<file path="src/rtl/fetch_stage.sv">
// -----------------------------------------------------------------------------
// fetch_stage
//   Instruction-fetch stage feeding the IF/ID pipeline register.
//
//   The stage owns the program counter and issues in-order word fetches to
//   instruction memory. Returned instructions are held in a small prefetch
//   queue and presented to IF/ID as {inst, pc}. A redirect from ID flushes
//   all wrong-path state.
//
//   Ports
//     clk, rst_n                    clock, asynchronous active-low reset
//     redirect_valid, redirect_pc   one-cycle redirect strobe and its target
//     imem_req_valid/ready/addr     fetch request channel (addr = PC)
//     imem_rsp_valid/data           in-order fetch responses
//     ifid_valid/ready/inst/pc      queue head toward IF/ID
//     stall_cnt                     (FETCH_STALL_CNT_EN only) cycles spent in
//                                   RUN with no instruction available
//
//   Optional feature macro: FETCH_STALL_CNT_EN
// -----------------------------------------------------------------------------
module fetch_stage #(
   parameter int              PC_W     = 8,
   parameter int              INST_W   = 32,
   parameter int              QDEPTH   = 2,
   parameter logic [PC_W-1:0] RESET_PC = '0
) (
   input  logic              clk,
   input  logic              rst_n,
   input  logic              redirect_valid,
   input  logic [PC_W-1:0]   redirect_pc,
   output logic              imem_req_valid,
   input  logic              imem_req_ready,
   output logic [PC_W-1:0]   imem_req_addr,
   input  logic              imem_rsp_valid,
   input  logic [INST_W-1:0] imem_rsp_data,
   output logic              ifid_valid,
   input  logic              ifid_ready,
   output logic [INST_W-1:0] ifid_inst,
   output logic [PC_W-1:0]   ifid_pc
`ifdef FETCH_STALL_CNT_EN
   ,
   output logic [15:0]       stall_cnt
`endif
);

   localparam int AW = (QDEPTH > 1) ? $clog2(QDEPTH) : 1;
   localparam int CW = $clog2(QDEPTH) + 1;
   localparam logic [CW:0]     QD_L   = (CW+1)'(QDEPTH);
   localparam logic [PC_W-1:0] PC_ONE = PC_W'(1);
   localparam logic [AW-1:0]   A_ONE  = AW'(1);
   localparam logic [CW-1:0]   C_ONE  = CW'(1);

   typedef enum logic {BOOT = 1'b0, RUN = 1'b1} state_e;

   state_e            state_q, state_d;
   logic              run;

   logic [PC_W-1:0]   pc_q, pc_d;
   logic [CW-1:0]     out_q, out_d;     // requests accepted, response not yet seen
   logic [CW-1:0]     drop_q, drop_d;   // wrong-path responses still to discard
   logic [CW-1:0]     cnt_q, cnt_d;     // prefetch queue occupancy
   logic [AW-1:0]     twr_q, twr_d, trd_q, trd_d;
   logic [AW-1:0]     qwr_q, qwr_d, qrd_q, qrd_d;

   logic [PC_W-1:0]   tag_mem [QDEPTH];
   logic [INST_W-1:0] q_inst  [QDEPTH];
   logic [PC_W-1:0]   q_pc    [QDEPTH];

   logic [CW:0]       occ;
   logic              req_fire, rsp_keep, pop;

   // ---------------- FSM: state register ----------------
   always_ff @(posedge clk or negedge rst_n) begin
      if (!rst_n) state_q <= BOOT;
      else        state_q <= state_d;
   end

   // ---------------- FSM: next state ----------------
   always_comb begin
      state_d = state_q;
      case (state_q)
         BOOT:    state_d = RUN;
         default: state_d = RUN;
      endcase
   end

   // ---------------- FSM: outputs ----------------
   always_comb begin
      run = (state_q == RUN);
   end

   // Slots committed = in flight + queued. A head leaving this cycle frees its
   // slot immediately; without that credit a 2-entry queue with 1-cycle memory
   // would insert a bubble every other instruction.
   assign pop      = ifid_valid & ifid_ready;
   assign occ      = (CW+1)'(out_q) + (CW+1)'(cnt_q) - (CW+1)'(pop);

   assign imem_req_valid = run & ~redirect_valid & (occ < QD_L);
   assign imem_req_addr  = pc_q;
   assign req_fire       = imem_req_valid & imem_req_ready;
   assign rsp_keep       = imem_rsp_valid & (drop_q == '0);

   always_comb begin
      pc_d   = pc_q;
      out_d  = out_q;
      drop_d = drop_q;
      cnt_d  = cnt_q;
      twr_d  = twr_q;
      trd_d  = trd_q;
      qwr_d  = qwr_q;
      qrd_d  = qrd_q;

      if (req_fire) begin
         pc_d  = pc_q + PC_ONE;
         twr_d = twr_q + A_ONE;
      end
      // Every response, kept or dropped, retires one in-flight tag.
      if (imem_rsp_valid) trd_d = trd_q + A_ONE;

      case ({req_fire, imem_rsp_valid})
         2'b10:   out_d = out_q + C_ONE;
         2'b01:   out_d = out_q - C_ONE;
         default: out_d = out_q;
      endcase

      if (imem_rsp_valid && !rsp_keep) drop_d = drop_q - C_ONE;

      if (rsp_keep) qwr_d = qwr_q + A_ONE;
      if (pop)      qrd_d = qrd_q + A_ONE;
      case ({rsp_keep, pop})
         2'b10:   cnt_d = cnt_q + C_ONE;
         2'b01:   cnt_d = cnt_q - C_ONE;
         default: cnt_d = cnt_q;
      endcase

      // Redirect wins. The tag FIFO is left alone so later (dropped)
      // responses still retire their tags in order.
      if (redirect_valid) begin
         pc_d   = redirect_pc;
         drop_d = out_q - CW'(imem_rsp_valid);
         cnt_d  = '0;
         qwr_d  = '0;
         qrd_d  = '0;
      end
   end

   always_ff @(posedge clk or negedge rst_n) begin
      if (!rst_n) begin
         pc_q   <= RESET_PC;
         out_q  <= '0;
         drop_q <= '0;
         cnt_q  <= '0;
         twr_q  <= '0;
         trd_q  <= '0;
         qwr_q  <= '0;
         qrd_q  <= '0;
      end else begin
         pc_q   <= pc_d;
         out_q  <= out_d;
         drop_q <= drop_d;
         cnt_q  <= cnt_d;
         twr_q  <= twr_d;
         trd_q  <= trd_d;
         qwr_q  <= qwr_d;
         qrd_q  <= qrd_d;
      end
   end

   // Storage only; validity is tracked entirely by the control counters.
   always_ff @(posedge clk) begin
      if (req_fire) tag_mem[twr_q] <= pc_q;
      if (rsp_keep) begin
         q_inst[qwr_q] <= imem_rsp_data;
         q_pc[qwr_q]   <= tag_mem[trd_q];
      end
   end

   assign ifid_valid = (cnt_q != '0);
   assign ifid_inst  = ifid_valid ? q_inst[qrd_q] : '0;
   assign ifid_pc    = ifid_valid ? q_pc[qrd_q]   : '0;

`ifdef FETCH_STALL_CNT_EN
   logic [15:0] stall_q, stall_d;

   always_comb begin
      stall_d = stall_q;
      if (run && !ifid_valid && !redirect_valid && (stall_q != 16'hFFFF))
         stall_d = stall_q + 16'd1;
   end

   always_ff @(posedge clk or negedge rst_n) begin
      if (!rst_n) stall_q <= '0;
      else        stall_q <= stall_d;
   end

   assign stall_cnt = stall_q;
`endif

endmodule

</file>
<file path="config.mk">
export PLATFORM = ihp-sg13g2
export DESIGN_NAME = fetch_stage
export DESIGN_NICKNAME = d
export VERILOG_FILES = /design/src/rtl/fetch_stage.sv
export SDC_FILE = /design/constraint.sdc
export NUM_CORES = 1
export LEC_CHECK = 0
export ABC_CLOCK_PERIOD_IN_PS = 3990
export BUFFER_PORTS_ARGS = -buffer_cell sg13g2_buf_1
export CAP_MARGIN = 20
export CORE_MARGIN = 20
export CORE_UTILIZATION = 30
export CTS_BUF_LIST = sg13g2_buf_16
export CTS_CLUSTER_DIAMETER = 30
export DETAILED_ROUTE_END_ITERATION = 7
export GPL_TIMING_DRIVEN = 0
export PLACE_DENSITY_LB_ADDON = 0.08
export SYNTH_ARGS = -nofsm -noshare
export SYNTH_HDL_FRONTEND = slang
export SYNTH_SLANG_ARGS = --single-unit
export TNS_END_PERCENT = 5
</file>
<file path="constraint.sdc">
create_clock -name clk -period 3.99 [get_ports clk]
set_clock_uncertainty 0.1 [all_clocks]
set_input_delay 0.798 -clock clk [delete_from_list [all_inputs] [get_ports clk]]
set_output_delay 0.798 -clock clk [all_outputs]
set_load 0.1 [all_outputs]
</file>
# Word-level counts from Yosys, hierarchy flattened

Memory sizes are Yosys's and may differ from the RTL's.
Index checks and enable logic that the tools add are counted.

Memory bits (writable): 96
Register bits after elaboration: 19
Bits of input ports: 46
Logic and storage cells: 63
Memories: 3

Add/subtract/negate cells: 13
Bitwise logic cells: 6
Reduce and logical (&&, ||, !) cells: 10
Mux-type cells: 17
Order comparisons: 1
Equal/unequal tests: 4

Memory list:

| name    | depth | bits a word | rd ports | clocked after Yosys merged registers in | wr ports | RTL line | RTL |
|---|---|---|---|---|---|---|---|
| q_inst  | 2     | 32          | 1        | 0                                       | 1        | 66       | `logic [INST_W-1:0] q_inst [QDEPTH];` |
| q_pc    | 2     | 8           | 1        | 0                                       | 1        | 67       | `logic [PC_W-1:0] q_pc [QDEPTH];` |
| tag_mem | 2     | 8           | 1        | 0                                       | 1        | 65       | `logic [PC_W-1:0] tag_mem [QDEPTH];` |

Operators by type and width:

| operator              | count |
|---|---|
| $mux W32              | 1 |
| $mux W8               | 3 |
| $reduce_bool A2 Y1    | 6 |
| $add A8 B1 Y8 const B | 1 |
| $mux W1               | 8 |
| $pmux W2 S2           | 2 |
| $mux W2               | 3 |
| $sub A2 B1 Y2 const B | 3 |
| $and A1 B1 Y1         | 5 |
| $add A1 B1 Y1 const B | 4 |
| $add A2 B1 Y2 const B | 2 |
| $eq A2 B1 Y1 const B  | 2 |
| $eq A2 B2 Y1 const B  | 2 |
| $add A2 B2 Y3         | 1 |
| $lt A3 B2 Y1 const B  | 1 |
| $reduce_bool A3 Y1    | 1 |
| $sub A3 B1 Y3         | 1 |
| $logic_not A2 Y1      | 1 |
| $sub A2 B1 Y2         | 1 |
| $logic_and A1 B1 Y1   | 1 |
| $logic_not A1 Y1      | 1 |
| $not A1 Y1            | 1 |

# Longest topological paths before layout

Gate-level depths: netlist of run 1.

Depth in word-level cells: 8
Depth in mapped cells: 9
Mapped depth without buffers: 7

# Least setup slack after synthesis of run 1

Ideal clock, no wire load.

Path type: input port to output port
From: input port redirect_valid
To: output port imem_req_valid
Arrival: 1,313 ps
Buffers on the path: 1
Stages: 5
Setup slack: 1,779 ps
Cell sequence: buf_16 -> nand2b_2 -> nor4_2 -> a21oi_2 -> inv_4

Cells in the longest elaborated chain, start to end: 3

RTL lines:

| item                        | RTL line | RTL |
|---|---|---|
| start, declared             | 29       | `input logic redirect_valid,` |
| $not A1 Y1                  | 98       | `assign imem_req_valid = run & ~redirect_valid & (occ < QD_L);` |
| $and A1 B1 Y1 (2 in series) | 98       |  |
| end, declared               | 31       | `output logic imem_req_valid,` |

No other way between the ends.

# Worst setup path after layout of run 1

Same ends and word-level chain as after synthesis.

==> run metrics, run 1 <==
min cycle time layout 2.70 ns; Worst Path Class, Setup in -> out; max-fanout violation count 1; endpoint class of the critical path primary output; first-pass GRT wire length 33300 µm; drt drc 0; leak pwr 1260 nW; Post-Synthesis Cells 495; FF-to-FF End q_inst[1][19]$_DFFE_PP_; Logic pwr share 21.0%; Reg2Reg Setup Slack 2.23 ns; xor-xnor portion of the synthesized cell area 1.32%; pwr dens 443 nW/µm²; FF-to-FF path depth 9; Post-CTS Repair Setup Buffers 0; Crit path required time 3.09 ns; sw frac 24.9%; post-CTS sizing 0; status finished with violations; warnings from Yosys 1; hold-fix buffers at CTS 0; CP bufs+invs 4; Yosys cell types 33; TritonCTS Buffers 49; max_slew headroom 81.4%; worst hold endpoint twr_q$_DFFE_PN0P_; CP Launch Type input port; final instance area 13700 µm²; Synth Area per Inst 19.9 µm²; Final HPWL DP 16800 µm; vias in the first global route 4570; min-delay worst type reg -> reg; most used cell, CP buf_1; cell area after synthesis 9860 µm²; Core Rows 47; DIE AREA 49000 µm²; Worst-path clk slew 0.02 ns; max frequency 0.370 GHz; IO Pins 96; Area growth syn-to-layout 39.4%; Final Cycle Share 67.8%; total number of vias 4169; mux contribution to synthesized area 14.9%; P_int 0.00457 W; Clock Path Buffers 3; drt first-iter violations 152; tapcell count 0; pin count of the biggest net entering global routing 17; Post-Route WL 22200 µm; Setup-failing EPs final 0; clock root cell buf_16; Peak VDD IR 4460 µV; Horiz. Die Dim 221 µm; Final Power 0.00609 W; failing checks max-fanout violations; crit-path max FO 8; global-route usage over all layers 6.26%; Clock Power Share 38.6%; post-synthesis simple-gate area fraction 13.3%; RSZ-0062 raised after global routing false; Final Wtd Congestion 0.509; routed len/inst 28.6 µm; Clock Latency Late Sink 0.28 ns; n_diodes 0; mean number of vias per cell 5.37; complex-gate fraction of the synthesized area 8.77%; gate family responsible for the most delay along the worst path buffers and inverters; FF+latch count, synth 115; Final #Nets 811; Largest stage delay, worst path 0.35 ns; Hold Startpoint twr_q$_DFFE_PN0P_; crit-path cells buf_16 > buf_1 > nand2b_2 > nor4_2 > a21oi_2 > inv_4 > buf_1; Final ANT Viol Nets 0; Starting Density 30.7%; DP Area 11500 µm²; CTS tree done; Final Hold Viols 0; RR Startpoint drop_q[0]$_DFFE_PN0P_; initial antenna violation count 0; share of layout cells above drive strength 1 10.1%; worst-margin pin slew 0.466 ns; Most used DFF post-synth dfrbpq_1; Sink Count 115; sequential power share 40.5%; DR pass1 iterations 4; hold depth 1; Max Slew Vio Count 0; H-Tree Depth 5; grt total ovfl 0; Critical Path AT 1.81 ns; Die Y 221 µm; sequential area share after synthesis 57.1%; Setup TNS 0 ns; core area 32100 µm²; slowest stage cell, crit path buf_1; Max Cap Viol 0; combinational family with the most area after synthesis multiplexers; P_sw 0.00152 W; IO buf count 93
final cells by class:
type | instances | area (µm²)
Fill cell | 1937 | 18400
Sequential cell | 115 | 5630
Multi-Input combinational cell | 336 | 3780
Clock buffer | 49 | 2220
Timing Repair Buffer | 123 | 893
Tie cell | 97 | 704
Buffer | 35 | 397
Clock inverter | 13 | 70.8
Inverter | 8 | 49.0
per-stage QoR:
step,cells,setup WS [ns],hold slack [ns],utilization [%]
finish,776,1.29,0.199,42.8
global route,776,1.16,0.219,42.8
CTS,776,1.24,0.202,42.8
detailed placement,714,1.27,0.194,35.6
global placement,684,1.42,0.194,34.9
floorplan,591,1.78,0.181,-
layout by cell type, fill, tap and decap left out, types with 2 or more instances in the layout:
cell	instances
nand3_1	2
a21o_1	2
xnor2_1	5
nor3_1	4
tiehi	97
o21ai_1	10
nor2_1	25
buf_2	10
xor2_1	4
nand2b_1	44
buf_1	140
nor2_2	3
dfrbpq_1	115
a21oi_1	71
buf_4	3
nand2b_2	2
and2_1	3
inv_1	20
buf_8	4
mux2_1	81
nand2_1	50
nor2b_1	14
a22oi_1	7
buf_16	50
a21oi_2	2
logic make-up (layout without fill, tap and decap cells):
kind of cell              Yosys count  after routing
buffers and inverters              43            228
AOI/OAI and AO/OA                  92             92
xor gates and xnor gates            9              9
other                               1             97
muxes                              81             81
and+or+nand+nor                   154            154
DFF                               115            115
power groups by stage:
stage	sequential (W)	clock, W	combinational [W]
final	0.00247	0.00235	0.00128
after global routing	0.00251	0.00244	0.00139
after CTS	0.00247	0.00238	0.00130
after detailed placement	0.00248	0	0.00129
after global placement	0.00246	0	0.00123
after floorplan	0.00247	0	0.000973
metal layers:
layer   vias to the layer above  global-route usage [%]  wire, µm  share of wire (%)
Metal5                        -                       0         0                  0
Metal4                        0                       0       241                1.1
Metal3                       55                    10.0      9900                 45
Metal2                     1888                    15.6     12100                 54
Metal1                     2226                       -         -                  -
flip-flops by register name, summed over array words and instances (netlist names), 2 cells and up:
name	cells
tag_mem	16
imem_req_addr	8
out_q	2
q_inst	64
cnt_q	2
drop_q	2
q_pc	16
synth_stat cells, drive strengths merged, types with 2 or more instances:
master	n	area share, %
a21o	2	0.26
a21oi	73	6.8
a22oi	7	0.77
and2	3	0.28
buf	35	4.0
dfrbpq	115	57
inv	8	0.50
mux2	81	15
nand2	51	3.8
nand2b	46	4.3
nand3	2	0.18
nor2	28	2.2
nor2b	14	1.3
nor3	5	0.53
o21ai	10	0.92
xnor2	5	0.74
xor2	4	0.59
worst max path at each step:
stage / start / to / slack, ns / cells after the start
6_report: redirect_valid / imem_req_valid / 1.29 / 7
5_1_grt: qrd_q$_DFFE_PN0P_ / ifid_inst[16] / 1.16 / 7
3_5_place_dp: redirect_valid / imem_req_valid / 1.27 / 7
3_3_place_gp: ifid_ready / imem_req_valid / 1.42 / 6
2_1_floorplan: redirect_valid / imem_req_valid / 1.78 / 5
4_1_cts: qrd_q$_DFFE_PN0P_ / ifid_pc[4] / 1.24 / 7
(Power assumes the default switching activity.)
==> run 2: changes to the inputs <==
ABC_CLOCK_PERIOD_IN_PS = 2500   (was 3990)
clock period = 2.5 ns   (was 3.99 ns; I/O delays follow)
==> run 2 against run 1 <==
The flow still finishes with violations (max-fanout violations). Combinational power up 59%. Die area unchanged. Sequential power up 60%. Critical path type is now reg -> out.
==> run metrics, run 2 (synthesis gave the netlist of run 1 again) <==
routed wl Metal4 194 µm (-20%); max reg flops 64 (unchanged); max frequency 0.426 GHz; Final #Nets 811 (unchanged); routed len/inst 28.7 µm (+0.26%); Starting Density 30.7% (unchanged); fin util 42.8% (+0.045 points); Area growth syn-to-layout 39.5%; Reg2Reg Setup Slack 0.73 ns (-1.50 ns); Final Cycle Share 94.0%; Hold Startpoint twr_q$_DFFE_PN0P_; Final Hold Viols 0 (unchanged); Horiz. Die Dim 221 µm (unchanged); max_slew headroom 81.4% (about the same); Die Y 221 µm (unchanged); clock root cell buf_16; min-delay worst type reg -> reg; Final HPWL DP 16800 µm (unchanged); fillers 1939 (+0.10%); FF-to-FF path depth 9 (unchanged); Top reg by flops q_inst; global-route usage over all layers 6.26% (unchanged); IO Pins 96 (unchanged); CP Launch Type register; max-fanout violation count 1 (unchanged); TritonCTS Buffers 49 (unchanged); core area 32100 µm² (unchanged); total number of vias 4159 (-0.24%); worst hold endpoint twr_q$_DFFE_PN0P_; Clock Latency Late Sink 0.28 ns (about the same); commonest non-fill, non-tap cells in the layout 134 x buf_1, 115 x dfrbpq_1, 97 x tiehi, 81 x mux2_1, 71 x a21oi_1; endpoint class of the critical path primary output; CTS tree done; wl on Metal2 12100 µm (+0.65%); pwr dens 707 nW/µm² (+60%); initial antenna violation count 0 (unchanged); DIE AREA 49000 µm² (unchanged); failing checks max-fanout violations; Max Slew Vio Count 0 (unchanged); Sink Count 115 (unchanged); DR pass1 iterations 4 (unchanged); Final Wtd Congestion 0.509 (unchanged); Critical Path AT 1.75 ns (-0.06 ns); min cycle time layout 2.35 ns; Peak VDD IR 7120 µV (+59%); Largest regs q_inst x64, q_pc x16, tag_mem x16; FF-to-FF End q_inst[1][19]$_DFFE_PP_; vias in the first global route 4570 (unchanged); Final Power 0.00973 W (+60%); mean number of vias per cell 5.36 (-0.24%); Worst Path Class, Setup reg -> out; Post-Route WL 22200 µm (+0.26%); Metal3 Routed Length 9920 µm (+0.26%); RR Startpoint drop_q[0]$_DFFE_PN0P_; drt first-iter violations 178 (+17%); drt drc 0 (unchanged); Max Cap Viol 0 (unchanged); Hold WS 0.198 ns (-0.0000980 ns); grt total ovfl 0 (unchanged); Final ANT Viol Nets 0 (unchanged); most common cell after layout, fill and taps aside buf_1; RSZ-0062 raised after global routing false; leak pwr 1260 nW (about the same); Post-CTS Repair Setup Buffers 0 (unchanged); pin count of the biggest net entering global routing 17 (unchanged); crit-path max FO 8 (unchanged); Setup-failing EPs final 0 (unchanged); Setup TNS 0 ns (unchanged); status finished with violations; first-pass GRT wire length 33300 µm (unchanged); IO buf count 93 (unchanged); Core Rows 47 (unchanged); tapcell count 0 (unchanged); Worst-path clk slew 0.02 ns (about the same); Clock Path Buffers 3 (unchanged); H-Tree Depth 5 (unchanged); n_diodes 0 (unchanged); share of layout cells above drive strength 1 11.0% (+0.90 points); Crit path required time 1.90 ns (-1.19 ns); worst-margin pin slew 0.466 ns (-0.000104 ns); hold depth 1 (unchanged)
## run 2: stage by stage
stage	setup slack (ns)	std cells	cell area, µm²
final	0.150	776	13800
after global routing	0.00286	776	13800
after CTS	0.0496	776	13700
after detailed placement	0.305	714	11500
after global placement	0.524	684	11200
after floorplan	0.747	591	10600
## run 2: routing by layer
metal	vias up	share of wire, %	track usage (%)
Metal1	2226	-	-
Metal2	1894	55	15.6
Metal3	39	45	10.0
Metal4	0	0.87	0
Metal5	-	0	0
## run 2: repair_timing
action / CTS / global route
gates resized for setup: 0 / 7
endpoints found under the setup margin: 0 / 7
hold buffers: 0 / 0
## run 2: area by class of cell
cell class	instances	area, µm²	area share [%]
clock inverter	13	70.8	0.514
inverter	8	49.0	0.356
clock buffer	49	2220	16.2
sequential	115	5630	40.9
tie	97	704	5.12
timing repair buffer	123	904	6.57
buffer	35	397	2.89
multi-input combinational	336	3780	27.5
## run 2: report_power, final
part	total (W)	switching [W]	internal, W
sequential	0.00394	0.000285	0.00365
combinational	0.00204	0.00124	0.000804
clock	0.00375	0.000902	0.00285
## run 2: worst max-delay path by stage
stage / startpoint / end / slack (ns) / cells past startpoint
detailed placement: imem_rsp_valid / q_inst[1][18]$_DFFE_PP_ / 0.30 / 10
global route: qrd_q$_DFFE_PN0P_ / ifid_inst[24] / 0.003 / 7
floorplan: cnt_q[1]$_DFFE_PN0P_ / ifid_inst[0] / 0.75 / 4
finish: qrd_q$_DFFE_PN0P_ / ifid_inst[17] / 0.15 / 7
global placement: ifid_ready / imem_req_valid / 0.52 / 6
CTS: qrd_q$_DFFE_PN0P_ / ifid_pc[4] / 0.05 / 7
## run 2: worst max-delay path, cell delays in order, from the launching register on
cell      delay, ns
dfrbpq_1       0.16
buf_1          0.09
buf_1          0.19
buf_1          0.18
buf_1          0.27
nand2_1        0.10
a21oi_1        0.08
buf_1          0.39
